**config.mk**
```make
export PLATFORM = ihp-sg13g2
export DESIGN_NAME = uartlite_axi_responder_flat
export DESIGN_NICKNAME = d
export VERILOG_FILES = /design/src/rtl/uartlite_axi_responder_if.sv /design/src/rtl/uartlite_axi_responder.sv /design/src/flat_wrapper.sv
export SDC_FILE = /design/constraint.sdc
export NUM_CORES = 1
export LEC_CHECK = 0
export ABC_AREA = 1
export BUFFER_PORTS_ARGS = -buffer_cell sg13g2_buf_2
export CAP_MARGIN = 20
export CORE_MARGIN = 20
export CORE_UTILIZATION = 50
export CTS_CLUSTER_SIZE = 7
export DETAILED_ROUTE_END_ITERATION = 10
export PLACE_DENSITY = 0.72
export SLEW_MARGIN = 30
export SYNTH_ARGS = -nofsm -noshare
export SYNTH_HDL_FRONTEND = slang
export SYNTH_SLANG_ARGS = --single-unit
```
**constraint.sdc**
```tcl
create_clock -name clk -period 1.7 [get_ports clk]
set_input_delay 0.255 -clock clk [delete_from_list [all_inputs] [get_ports clk]]
set_output_delay 0.255 -clock clk [all_outputs]
set_load 0.005 [all_outputs]
```
**src/rtl/uartlite_axi_responder_if.sv**
```systemverilog
// AXI4-lite register port plus the RX/TX byte streams of the UARTLite responder.
interface uartlite_axi_responder_if;
  logic        axi_awvalid;
  logic        axi_awready;
  logic [31:0] axi_awaddr;
  logic [2:0]  axi_awprot;
  logic        axi_wvalid;
  logic        axi_wready;
  logic [31:0] axi_wdata;
  logic [3:0]  axi_wstrb;
  logic        axi_bvalid;
  logic        axi_bready;
  logic [1:0]  axi_bresp;
  logic        axi_arvalid;
  logic        axi_arready;
  logic [31:0] axi_araddr;
  logic [2:0]  axi_arprot;
  logic        axi_rvalid;
  logic        axi_rready;
  logic [31:0] axi_rdata;
  logic [1:0]  axi_rresp;
  logic        rx_valid;
  logic        rx_ready;
  logic [7:0]  rx_data;
  logic        tx_valid;
  logic        tx_ready;
  logic [7:0]  tx_data;

  modport slave (
    input  axi_awvalid, axi_awaddr, axi_awprot, axi_wvalid, axi_wdata, axi_wstrb,
           axi_bready, axi_arvalid, axi_araddr, axi_arprot, axi_rready,
           rx_valid, rx_data, tx_ready,
    output axi_awready, axi_wready, axi_bvalid, axi_bresp, axi_arready,
           axi_rvalid, axi_rdata, axi_rresp, rx_ready, tx_valid, tx_data
  );

  modport master (
    output axi_awvalid, axi_awaddr, axi_awprot, axi_wvalid, axi_wdata, axi_wstrb,
           axi_bready, axi_arvalid, axi_araddr, axi_arprot, axi_rready,
           rx_valid, rx_data, tx_ready,
    input  axi_awready, axi_wready, axi_bvalid, axi_bresp, axi_arready,
           axi_rvalid, axi_rdata, axi_rresp, rx_ready, tx_valid, tx_data
  );
endinterface

```
**src/rtl/uartlite_axi_responder.sv**
```systemverilog
// UARTLite-compatible AXI4-lite responder: RX/TX byte FIFOs behind a four-register map.

// Byte FIFO with circular pointers, an occupancy counter and a synchronous clear.
module UartLiteFifo #(
  parameter int DEPTH = 16
) (
  input  logic       clk,
  input  logic       rstn,
  input  logic       i_clear,
  input  logic       i_push,
  input  logic [7:0] i_pushData,
  input  logic       i_pop,
  output logic [7:0] o_head,
  output logic       o_empty,
  output logic       o_full
);
  localparam int AW = $clog2(DEPTH);
  localparam int CW = AW + 1;

  logic [7:0]    r_mem [DEPTH];
  logic [AW-1:0] r_wrPtr;
  logic [AW-1:0] r_rdPtr;
  logic [CW-1:0] r_count;
  logic          w_doPush;
  logic          w_doPop;

  assign o_empty  = (r_count == '0);
  assign o_full   = (r_count == CW'(DEPTH));
  // A full FIFO can still take a byte when the head leaves in the same cycle.
  assign w_doPop  = i_pop & ~o_empty;
  assign w_doPush = i_push & (~o_full | w_doPop);
  assign o_head   = r_mem[r_rdPtr];

  // Pointer and occupancy bookkeeping; clear takes priority over push/pop.
  always_ff @(posedge clk) begin
    if (!rstn || i_clear) begin
      r_wrPtr <= '0;
      r_rdPtr <= '0;
      r_count <= '0;
    end else begin
      if (w_doPush) r_wrPtr <= r_wrPtr + 1'b1;
      if (w_doPop)  r_rdPtr <= r_rdPtr + 1'b1;
      case ({w_doPush, w_doPop})
        2'b10:   r_count <= r_count + 1'b1;
        2'b01:   r_count <= r_count - 1'b1;
        default: r_count <= r_count;
      endcase
    end
  end

  // Storage array; contents need no reset since occupancy gates every read.
  always_ff @(posedge clk) begin
    if (w_doPush && !i_clear) r_mem[r_wrPtr] <= i_pushData;
  end
endmodule

module uartlite_axi_responder #(
  parameter int FIFO_DEPTH = 16
) (
  input  logic                      clk,
  input  logic                      rstn,
  uartlite_axi_responder_if.slave   bus
);
  typedef enum logic {W_IDLE, W_RESP} wState_t;
  typedef enum logic {R_IDLE, R_RESP} rState_t;

  wState_t     r_wState, w_wStateNext;
  rState_t     r_rState, w_rStateNext;
  logic        r_awHeld;
  logic        r_wHeld;
  logic [1:0]  r_wAddr;
  logic [7:0]  r_wData;
  logic [31:0] r_rdata;

  logic        w_awHs, w_wHs, w_arHs, w_doWrite;
  logic        w_rxPush, w_rxPop, w_rxClear, w_rxEmpty, w_rxFull;
  logic        w_txPush, w_txPop, w_txClear, w_txEmpty, w_txFull;
  logic [7:0]  w_rxHead, w_txHead;
  logic [31:0] w_stat, w_readValue;
  logic        w_unused;

  assign w_unused = ^{bus.axi_awaddr[31:4], bus.axi_awaddr[1:0], bus.axi_awprot,
                      bus.axi_wdata[31:8], bus.axi_wstrb,
                      bus.axi_araddr[31:4], bus.axi_araddr[1:0], bus.axi_arprot};

  // AXI channel outputs
  assign bus.axi_awready = ~r_awHeld & (r_wState == W_IDLE);
  assign bus.axi_wready  = ~r_wHeld & (r_wState == W_IDLE);
  assign bus.axi_bvalid  = (r_wState == W_RESP);
  assign bus.axi_bresp   = 2'b00;
  assign bus.axi_arready = (r_rState == R_IDLE);
  assign bus.axi_rvalid  = (r_rState == R_RESP);
  assign bus.axi_rdata   = r_rdata;
  assign bus.axi_rresp   = 2'b00;

  assign w_awHs = bus.axi_awvalid & bus.axi_awready;
  assign w_wHs  = bus.axi_wvalid & bus.axi_wready;
  assign w_arHs = bus.axi_arvalid & bus.axi_arready;

  // Byte stream side
  assign bus.rx_ready = ~w_rxFull;
  assign bus.tx_valid = ~w_txEmpty;
  assign bus.tx_data  = w_txHead;
  assign w_rxPush     = bus.rx_valid & ~w_rxFull;
  assign w_txPop      = bus.tx_ready & ~w_txEmpty;

  // Register-write side effects, all issued in the single cycle the write is performed.
  assign w_txPush  = w_doWrite & (r_wAddr == 2'd1);
  assign w_txClear = w_doWrite & (r_wAddr == 2'd3) & r_wData[0];
  assign w_rxClear = w_doWrite & (r_wAddr == 2'd3) & r_wData[1];
  assign w_rxPop   = w_arHs & (bus.axi_araddr[3:2] == 2'd0) & ~w_rxEmpty;

  assign w_stat = {28'b0, w_txFull, w_txEmpty, w_rxFull, ~w_rxEmpty};

  UartLiteFifo #(.DEPTH(FIFO_DEPTH)) u_rxFifo (
    .clk(clk), .rstn(rstn), .i_clear(w_rxClear), .i_push(w_rxPush),
    .i_pushData(bus.rx_data), .i_pop(w_rxPop), .o_head(w_rxHead),
    .o_empty(w_rxEmpty), .o_full(w_rxFull)
  );

  UartLiteFifo #(.DEPTH(FIFO_DEPTH)) u_txFifo (
    .clk(clk), .rstn(rstn), .i_clear(w_txClear), .i_push(w_txPush),
    .i_pushData(r_wData), .i_pop(w_txPop), .o_head(w_txHead),
    .o_empty(w_txEmpty), .o_full(w_txFull)
  );

  // Write FSM next state: perform the write once both address and data are held.
  always_comb begin
    w_wStateNext = r_wState;
    w_doWrite    = 1'b0;
    case (r_wState)
      W_IDLE: begin
        if (r_awHeld && r_wHeld) begin
          w_doWrite    = 1'b1;
          w_wStateNext = W_RESP;
        end
      end
      W_RESP: begin
        if (bus.axi_bready) w_wStateNext = W_IDLE;
      end
      default: w_wStateNext = W_IDLE;
    endcase
  end

  // Write FSM state plus independent AW/W latches.
  always_ff @(posedge clk) begin
    if (!rstn) begin
      r_wState <= W_IDLE;
      r_awHeld <= 1'b0;
      r_wHeld  <= 1'b0;
      r_wAddr  <= 2'd0;
      r_wData  <= 8'd0;
    end else begin
      r_wState <= w_wStateNext;
      if (w_doWrite) begin
        r_awHeld <= 1'b0;
        r_wHeld  <= 1'b0;
      end else begin
        if (w_awHs) begin
          r_awHeld <= 1'b1;
          r_wAddr  <= bus.axi_awaddr[3:2];
        end
        if (w_wHs) begin
          r_wHeld <= 1'b1;
          r_wData <= bus.axi_wdata[7:0];
        end
      end
    end
  end

  // Read FSM next state: one response in flight, held until accepted.
  always_comb begin
    w_rStateNext = r_rState;
    case (r_rState)
      R_IDLE:  if (bus.axi_arvalid) w_rStateNext = R_RESP;
      R_RESP:  if (bus.axi_rready)  w_rStateNext = R_IDLE;
      default: w_rStateNext = R_IDLE;
    endcase
  end

  // Read data mux; an empty RX FIFO and the write-only registers read as zero.
  always_comb begin
    w_readValue = 32'd0;
    case (bus.axi_araddr[3:2])
      2'd0:    if (!w_rxEmpty) w_readValue = {24'b0, w_rxHead};
      2'd2:    w_readValue = w_stat;
      default: w_readValue = 32'd0;
    endcase
  end

  // Read FSM state and registered read data captured at the address handshake.
  always_ff @(posedge clk) begin
    if (!rstn) begin
      r_rState <= R_IDLE;
      r_rdata  <= 32'd0;
    end else begin
      r_rState <= w_rStateNext;
      if (w_arHs) r_rdata <= w_readValue;
    end
  end
endmodule

```
**src/flat_wrapper.sv**
```systemverilog
// flat-port wrapper written by rule: the top's interface ports become plain ports
module uartlite_axi_responder_flat 
#(
  parameter int FIFO_DEPTH = 16
)
  (clk, rstn, bus_axi_awvalid, bus_axi_awaddr, bus_axi_awprot, bus_axi_wvalid, bus_axi_wdata, bus_axi_wstrb, bus_axi_bready, bus_axi_arvalid, bus_axi_araddr, bus_axi_arprot, bus_axi_rready, bus_rx_valid, bus_rx_data, bus_tx_ready, bus_axi_awready, bus_axi_wready, bus_axi_bvalid, bus_axi_bresp, bus_axi_arready, bus_axi_rvalid, bus_axi_rdata, bus_axi_rresp, bus_rx_ready, bus_tx_valid, bus_tx_data);
  uartlite_axi_responder_if bus_i ();
  input  logic clk;
  input  logic rstn;
  input wire logic [$bits(bus_i.axi_awvalid)-1:0] bus_axi_awvalid;
  input wire logic [$bits(bus_i.axi_awaddr)-1:0] bus_axi_awaddr;
  input wire logic [$bits(bus_i.axi_awprot)-1:0] bus_axi_awprot;
  input wire logic [$bits(bus_i.axi_wvalid)-1:0] bus_axi_wvalid;
  input wire logic [$bits(bus_i.axi_wdata)-1:0] bus_axi_wdata;
  input wire logic [$bits(bus_i.axi_wstrb)-1:0] bus_axi_wstrb;
  input wire logic [$bits(bus_i.axi_bready)-1:0] bus_axi_bready;
  input wire logic [$bits(bus_i.axi_arvalid)-1:0] bus_axi_arvalid;
  input wire logic [$bits(bus_i.axi_araddr)-1:0] bus_axi_araddr;
  input wire logic [$bits(bus_i.axi_arprot)-1:0] bus_axi_arprot;
  input wire logic [$bits(bus_i.axi_rready)-1:0] bus_axi_rready;
  input wire logic [$bits(bus_i.rx_valid)-1:0] bus_rx_valid;
  input wire logic [$bits(bus_i.rx_data)-1:0] bus_rx_data;
  input wire logic [$bits(bus_i.tx_ready)-1:0] bus_tx_ready;
  output wire logic [$bits(bus_i.axi_awready)-1:0] bus_axi_awready;
  output wire logic [$bits(bus_i.axi_wready)-1:0] bus_axi_wready;
  output wire logic [$bits(bus_i.axi_bvalid)-1:0] bus_axi_bvalid;
  output wire logic [$bits(bus_i.axi_bresp)-1:0] bus_axi_bresp;
  output wire logic [$bits(bus_i.axi_arready)-1:0] bus_axi_arready;
  output wire logic [$bits(bus_i.axi_rvalid)-1:0] bus_axi_rvalid;
  output wire logic [$bits(bus_i.axi_rdata)-1:0] bus_axi_rdata;
  output wire logic [$bits(bus_i.axi_rresp)-1:0] bus_axi_rresp;
  output wire logic [$bits(bus_i.rx_ready)-1:0] bus_rx_ready;
  output wire logic [$bits(bus_i.tx_valid)-1:0] bus_tx_valid;
  output wire logic [$bits(bus_i.tx_data)-1:0] bus_tx_data;
  assign bus_i.axi_awvalid = bus_axi_awvalid;
  assign bus_i.axi_awaddr = bus_axi_awaddr;
  assign bus_i.axi_awprot = bus_axi_awprot;
  assign bus_i.axi_wvalid = bus_axi_wvalid;
  assign bus_i.axi_wdata = bus_axi_wdata;
  assign bus_i.axi_wstrb = bus_axi_wstrb;
  assign bus_i.axi_bready = bus_axi_bready;
  assign bus_i.axi_arvalid = bus_axi_arvalid;
  assign bus_i.axi_araddr = bus_axi_araddr;
  assign bus_i.axi_arprot = bus_axi_arprot;
  assign bus_i.axi_rready = bus_axi_rready;
  assign bus_i.rx_valid = bus_rx_valid;
  assign bus_i.rx_data = bus_rx_data;
  assign bus_i.tx_ready = bus_tx_ready;
  assign bus_axi_awready = bus_i.axi_awready;
  assign bus_axi_wready = bus_i.axi_wready;
  assign bus_axi_bvalid = bus_i.axi_bvalid;
  assign bus_axi_bresp = bus_i.axi_bresp;
  assign bus_axi_arready = bus_i.axi_arready;
  assign bus_axi_rvalid = bus_i.axi_rvalid;
  assign bus_axi_rdata = bus_i.axi_rdata;
  assign bus_axi_rresp = bus_i.axi_rresp;
  assign bus_rx_ready = bus_i.rx_ready;
  assign bus_tx_valid = bus_i.tx_valid;
  assign bus_tx_data = bus_i.tx_data;
  uartlite_axi_responder #(.FIFO_DEPTH(FIFO_DEPTH)) u_core (.clk(clk), .rstn(rstn), .bus(bus_i));
endmodule
```
==> impl_metrics.env, run 1 <==
export IMPL_routabilityCongestion=0.5269
export IMPL_wl_metal4_um=1237
export IMPL_cts_tree="done"
export IMPL_r2r_start="u_core.bus.axi_bvalid$_SDFF_PN0_"
export IMPL_ff_latch_area_um2=15290
export IMPL_portBuffers=51
export IMPL_wirelength_um=52880
export IMPL_tightest_slew_ps=358.8
export IMPL_p_leak_uw=1.467
export IMPL_yosysMostFrequentCell="o21ai_1"
export IMPL_crit_type="flip-flop to primary output"
export IMPL_grt_pass1_vias=12490
export IMPL_ys_types=32
export IMPL_rr_endpoint="u_core.u_txFifo.r_mem[4][3]$_DFFE_PP_"
export IMPL_min_delay_path_class="input port to flip-flop"
export IMPL_synth_seq_cells=312
export IMPL_arrival_ps=1360
export IMPL_dr_total_vias=12620
export IMPL_start_util_pct=50.87
export IMPL_r2r_setup_slack_ps=110
export IMPL_status="completed"
export IMPL_synth_top_area_share_pct=55.63
export IMPL_cp_endpoint="bus_tx_data[1]"
export IMPL_dp_hpwl_um=40330
export IMPL_ant_nets=0
export IMPL_layout_nets=2403
export IMPL_multi_input_area_um2=9885
export IMPL_diodes=0
export IMPL_clock_sinks=312
export IMPL_vdd_drop_max_uv=11980
export IMPL_grt_overflow_total=0
export IMPL_cap_violations=0
export IMPL_dr_first_iter_drc_count=567
export IMPL_post_route_drc_count=0
export IMPL_drv_fanout=0
export IMPL_fmax_mhz=619.5
export IMPL_wire_per_inst_um=23.17
export IMPL_hold_viol_final=0
export IMPL_min_path_cells=3
export IMPL_drv_slew=0
export IMPL_die_h_um=274.4
export IMPL_syn_area_um2=27470
export IMPL_rsz0062_at_grt="true"
export IMPL_cts_path_max_buffers=3
export IMPL_startpoint_type="flip-flop"
export IMPL_metal2_length_um=27660
export IMPL_ys_top_cells_by_count="377 x o21ai_1, 334 x nand2_1, 312 x dfrbpq_1"
export IMPL_cts_root_buf="buf_8"
export IMPL_synthCells=1778
export IMPL_core_area_um2=54010
export IMPL_timing_final_crit_period_ps=1614
export IMPL_nFillCells=2792
export IMPL_syn_area_per_cell_um2=15.45
export IMPL_dr_pass1_iters=4
export IMPL_num_io_pins=174
export IMPL_fin_skew_ps=10.59
export IMPL_antenna_found_initial=0
export IMPL_insertion_delay_ps=330
export IMPL_die_x_um=274.4
export IMPL_yosysTopAreaCell="dfrbpq_1"
export IMPL_utilization_pct=61.83
export IMPL_syn_to_final_growth_pct=21.56
export IMPL_dpl_cell_area_um2=30600
export IMPL_via_per_inst=5.530
export IMPL_tapCellCount=0
export IMPL_htree_levels=3
export IMPL_yosys_warnings=1
export IMPL_crit_path_max_fanout=8
export IMPL_grt_total_usage_pct=9.026
export IMPL_stdcell_area_um2=33400
export IMPL_setup_violations=0
export IMPL_rows=61
export IMPL_dieArea_um2=75300
export IMPL_grt_max_degree=9
export IMPL_powerDensity_nw_per_um2=575.2
export IMPL_path_clk_slew_ps=20
export IMPL_cts_buffers=54
export IMPL_cp_end_kind="primary output"
export IMPL_synthFlopType="dfrbpq_1"
export IMPL_slew_headroom_pct=85.69
export IMPL_drive_gt1_share_pct=9.509
export IMPL_worstPathRequired_ps=1440
export IMPL_wl_metal3_um=23970
export IMPL_synthTopCellsByArea="dfrbpq_1 56%, o21ai_1 12%, nand2_1 8.8%, a21oi_1 5.3%, nand3_1 4.0%"
export IMPL_hold_buffers=0
export IMPL_grt_pass1_wl_um=82320
export IMPL_r2r_cells=12
export IMPL_fin_crit_sh_pct=94.95
export IMPL_seq_area_frac_synth_pct=55.63
==> layout make-up <==
cell class              count  share of cell area, %
clock buffers              58                  7.226
inverters                 170                  2.825
multi-input cells        1144                  29.60
flip-flops and latches    312                  45.77
tie cells                 340                  7.389
repair buffers            258                  7.188
==> critical path, cell delays in order (launching register included) <==
cell and delay (ps):
dfrbpq_2 220, buf_2 150, buf_2 140, o21ai_1 80, o21ai_1 110, a22oi_1 100
o21ai_1 130, buf_2 110
==> what timing repair did <==
action / CTS / global route
setup buffers: 0 / 17
endpoints found under the setup margin: 8 / 56
gates resized for setup: 17 / 36
pin swaps: 2 / 17
cloned: 0 / 0
==> report_power, final <==
group	internal [µW]	total (µW)	switching [µW]
Clock	4500	6760	2250
Sequential	10500	10700	173
Combinational	655	1780	1130
==> routing by layer <==
layer   GRT usage (%)  vias to the layer above  part of all wire [%]
Metal1              -                     6747                     -
Metal2          21.57                     5644                    52
Metal3          15.00                      227                    45
Metal4         0.1930                        2                   2.3
Metal5              0                        -                 0.019
==> cells by family (layout without fill, tap and decap cells) <==
kind of cell / after synthesis / after routing / synth area share (%)
buffers and inverters: 320 / 486 / 8.394
AOI/OAI and AO/OA: 548 / 548 / 18.25
xor gates and xnor gates: 6 / 6 / 0.3170
and+or+nand+nor: 590 / 590 / 17.36
DFF: 312 / 312 / 55.63
other: 2 / 340 / 0.05283
==> sequential cells by signal, summed over array words and instances, names as in the netlist, 2 cells and up, named ones only <==
name                     count
u_core.u_txFifo.r_count      5
u_core.u_txFifo.r_wrPtr      4
u_core.u_rxFifo.r_wrPtr      4
u_core.u_txFifo.r_mem      128
u_core.u_rxFifo.r_rdPtr      4
u_core.u_rxFifo.r_count      5
u_core.r_wAddr               2
u_core.r_wData               8
u_core.bus.axi_rdata         8
u_core.u_rxFifo.r_mem      128
u_core.u_txFifo.r_rdPtr      4
==> placed cells by master, fill, tap and decap left out <==
cell type  count
o21ai_1      377
nand2_1      331
tiehi        312
dfrbpq_1     311
inv_1        162
a21oi_1      159
buf_1        143
nand3_1      121
buf_2         78
nor2_1        49
buf_16        48
tielo         28
buf_4         24
buf_8         23
nand2b_1      22
nand2_2       21
nor3_1        14
nor2b_1        8
inv_2          7
nand3b_1       6
and2_1         5
a22oi_1        4
nor2_2         4
xnor2_1        4
a21oi_2        3
nor3_2         3
nor2b_2        3
a221oi_1       3
xor2_1         2
a21o_1         2
nand4_1        2
nor4_2         1
inv_4          1
dfrbpq_2       1
==> how the worst min path moves through the flow <==
stage / start / to
floorplan: u_core.u_txFifo.r_mem[0][4]$_DFFE_PP_ / u_core.u_txFifo.r_mem[0][4]$_DFFE_PP_
global route: bus_rx_data[6] / u_core.u_rxFifo.r_mem[14][6]$_DFFE_PP_
CTS: bus_rx_data[6] / u_core.u_rxFifo.r_mem[14][6]$_DFFE_PP_
detailed placement: u_core.u_txFifo.r_mem[0][4]$_DFFE_PP_ / u_core.u_txFifo.r_mem[0][4]$_DFFE_PP_
finish: bus_rx_data[6] / u_core.u_rxFifo.r_mem[14][6]$_DFFE_PP_
global placement: u_core.u_txFifo.r_mem[12][3]$_DFFE_PP_ / u_core.u_txFifo.r_mem[12][3]$_DFFE_PP_
==> through the flow <==
step / cells / hold slack [ps] / setup TNS, ps / total power [µW] / setup WS (ps)
after floorplan: 2116 / 265.0 / 0 / 11850 / 386.4
after global placement: 2207 / 275.9 / 0 / 12390 / 125.1
after detailed placement: 2207 / 280.2 / 0 / 12450 / 70.23
after CTS: 2265 / 79.67 / 0 / 19200 / 3.112
after global routing: 2282 / 72.20 / -131.0 / 19760 / -53.96
final: 2282 / 105.3 / 0 / 19210 / 85.87
Note: power is estimated with default switching activity, not from simulation.
==> run 2: changes to the inputs <==
Settings changed: CORE_ASPECT_RATIO set to 0.75, SETUP_SLACK_MARGIN set to 0.15.
==> run 2 against run 1 <==
Net effect:
- sequential share of layout area decreased by 1.7 points
- fmax fell by 1.2%
- cell area increased by 3.9%
- critical endpoint is now bus_tx_data[2]
==> impl_metrics.env, run 2 (synthesis gave the netlist of run 1 again) <==
export IMPL_status="completed"
export IMPL_core_area_um2=53120
export IMPL_wirelength_um=56980
export IMPL_die_x_um=310.7
export IMPL_drv_fanout=0
export IMPL_crit_path_max_fanout=8
export IMPL_cp_end_kind="primary output"
export IMPL_die_h_um=243.0
export IMPL_powerDensity_nw_per_um2=555.5
export IMPL_startpoint_type="flip-flop"
export IMPL_setup_violations=0
export IMPL_slew_headroom_pct=85.67
export IMPL_dp_hpwl_um=42600
export IMPL_num_io_pins=174
export IMPL_cp_top_family="buffers and inverters"
export IMPL_grt_max_degree=9
export IMPL_post_route_drc_count=0
export IMPL_min_delay_path_class="input port to flip-flop"
export IMPL_slowest_stage="dfrbpq_2"
export IMPL_wire_per_inst_um=24.34
export IMPL_final_cell_mix="377 x o21ai_1, 321 x nand2_1, 312 x tiehi"
export IMPL_p_int_uw=15680
export IMPL_hold_viol_final=0
export IMPL_slowest_delay_ps=210
export IMPL_rows=52
export IMPL_drv_slew=0
export IMPL_mostFrequentLayoutCell="o21ai_1"
export IMPL_tns_ps=0
export IMPL_syn_to_final_growth_pct=26.35
export IMPL_path_cells="buf_8 > buf_2 > a21oi_2 > o21ai_1 > nand3_1 > and2_1 > a22oi_1 > buf_2"
export IMPL_cp_buffers_inverters=3
export IMPL_path_clk_slew_ps=20
export IMPL_cts_tree="done"
export IMPL_cts_buffers=54
export IMPL_via_per_inst=5.595
export IMPL_fin_skew_ps=12.65
export IMPL_fmax_mhz=611.8
export IMPL_clockPowerShare_pct=34.9
export IMPL_p_sw_uw=3601
export IMPL_pre_cts_slack_ps=71.95
export IMPL_nFillCells=2593
export IMPL_arrival_ps=1380
export IMPL_portBuffers=51
export IMPL_p_leak_uw=1.375
export IMPL_switching_share_pct=18.68
export IMPL_p_seq_share_pct=55.4
export IMPL_setup_slack_ps=65.52
export IMPL_routabilityCongestion=0.5049
export IMPL_dieArea_um2=75490
export IMPL_utilization_pct=65.35
export IMPL_grt_pass1_wl_um=84860
export IMPL_cap_violations=0
export IMPL_grt_overflow_total=0
export IMPL_antenna_found_initial=0
export IMPL_path_common_cell="buf_2"
export IMPL_timing_final_crit_period_ps=1634
export IMPL_diodes=0
export IMPL_rsz0062_at_grt="true"
export IMPL_vdd_drop_max_uv=16860
export IMPL_fin_crit_sh_pct=96.15
export IMPL_tapCellCount=0
export IMPL_dr_first_iter_drc_count=648
export IMPL_crit_type="flip-flop to primary output"
export IMPL_cts_path_max_buffers=3
export IMPL_p_comb_share_pct=9.7
export IMPL_whs_ps=113.8
export IMPL_stdcell_area_um2=34710
export IMPL_top_regs="u_core.u_rxFifo.r_mem x128, u_core.u_txFifo.r_mem x128"
export IMPL_layout_nets=2462
export IMPL_ant_nets=0
export IMPL_clock_sinks=312
export IMPL_drive_gt1_share_pct=12.43
export IMPL_worstPathRequired_ps=1440
export IMPL_tightest_slew_ps=359.3
export IMPL_grt_pass1_vias=12890
export IMPL_cts_root_buf="buf_8"
export IMPL_dr_pass1_iters=4
export IMPL_dr_total_vias=13100
export IMPL_dpl_cell_area_um2=30610
export IMPL_insertion_delay_ps=330
export IMPL_htree_levels=3
export IMPL_start_util_pct=51.72
export IMPL_grt_total_usage_pct=9.410
export IMPL_hold_buffers=0
## run 2: cell count changes in the layout (fill, tap and decap cells not counted), moves of 7 or more
| cell | delta |
|---|---|
| buf_8 | +25 |
| buf_1 | +17 |
| a21oi_1 | -10 |
| a21oi_2 | +10 |
| nand2_1 | -10 |
| nand2_2 | +10 |
| buf_16 | +9 |
| buf_2 | +9 |
| nor2_1 | -7 |
| nor2_2 | +7 |
## run 2: area by class of cell
cell class	instances	area [µm²]	area share (%)
flip-flops and latches	312	15300	44.06
clock buffers	58	2413	6.952
tie cells	340	2468	7.109
multi-input cells	1144	10000	28.81
repair buffers	317	3589	10.34
inverters	170	947.1	2.728
## run 2: path summary, 6_finish.rpt
check                                                           start                                      to  slack, ps  cells after the start
worst max register to register       u_core.bus.axi_bvalid$_SDFF_PN0_  u_core.u_txFifo.r_mem[11][5]$_DFFE_PP_        100                     13
worst min register to register  u_core.u_txFifo.r_mem[5][6]$_DFFE_PP_   u_core.u_txFifo.r_mem[5][6]$_DFFE_PP_        290                      2
worst min-delay path                                   bus_rx_data[5]  u_core.u_rxFifo.r_mem[14][5]$_DFFE_PP_        110                      3
worst max-delay path                                        flip-flop                          bus_tx_data[2]         70                      8
## run 2: metrics by stage
| step | cells | power, µW |
|---|---|---|
| 5_1_grt | 2341 | 19830 |
| 6_report | 2341 | 19280 |
| 4_1_cts | 2283 | 19240 |
| 3_3_place_gp | 2215 | 12420 |
| 2_1_floorplan | 2116 | 11850 |
| 3_5_place_dp | 2216 | 12470 |
## run 2: timing repair
item	CTS	global route
gates resized for setup	52	134
pin swaps	18	39
setup endpoints to repair	59	229
setup buffers	9	58
## run 2: power by group through the flow
stage	combinational (µW)	sequential [µW]	clock (µW)
after global routing	2090	10700	7020
after CTS	1800	10700	6770
after detailed placement	1730	10700	0
after floorplan	1170	10700	0
after global placement	1690	10700	0
final	1870	10700	6730
## run 2: per-layer routing
metal   vias up  wire (µm)  GRT usage [%]
Metal4        2       1370              0
Metal5        -          7              0
Metal1     6891          -              -
Metal2     5919      27480          20.59
Metal3      286      28130          17.32
## run 2: worst register-to-register path, stage delays in order (launching register included)
cell and delay, ps:
dfrbpq_1 180, inv_2 30, nand3_1 100, buf_4 110
nor3_2 130, inv_2 60, a21oi_2 90, inv_4 60
nor2_2 140, buf_1 110, nand3_1 150, buf_8 140
buf_16 80, o21ai_1 80
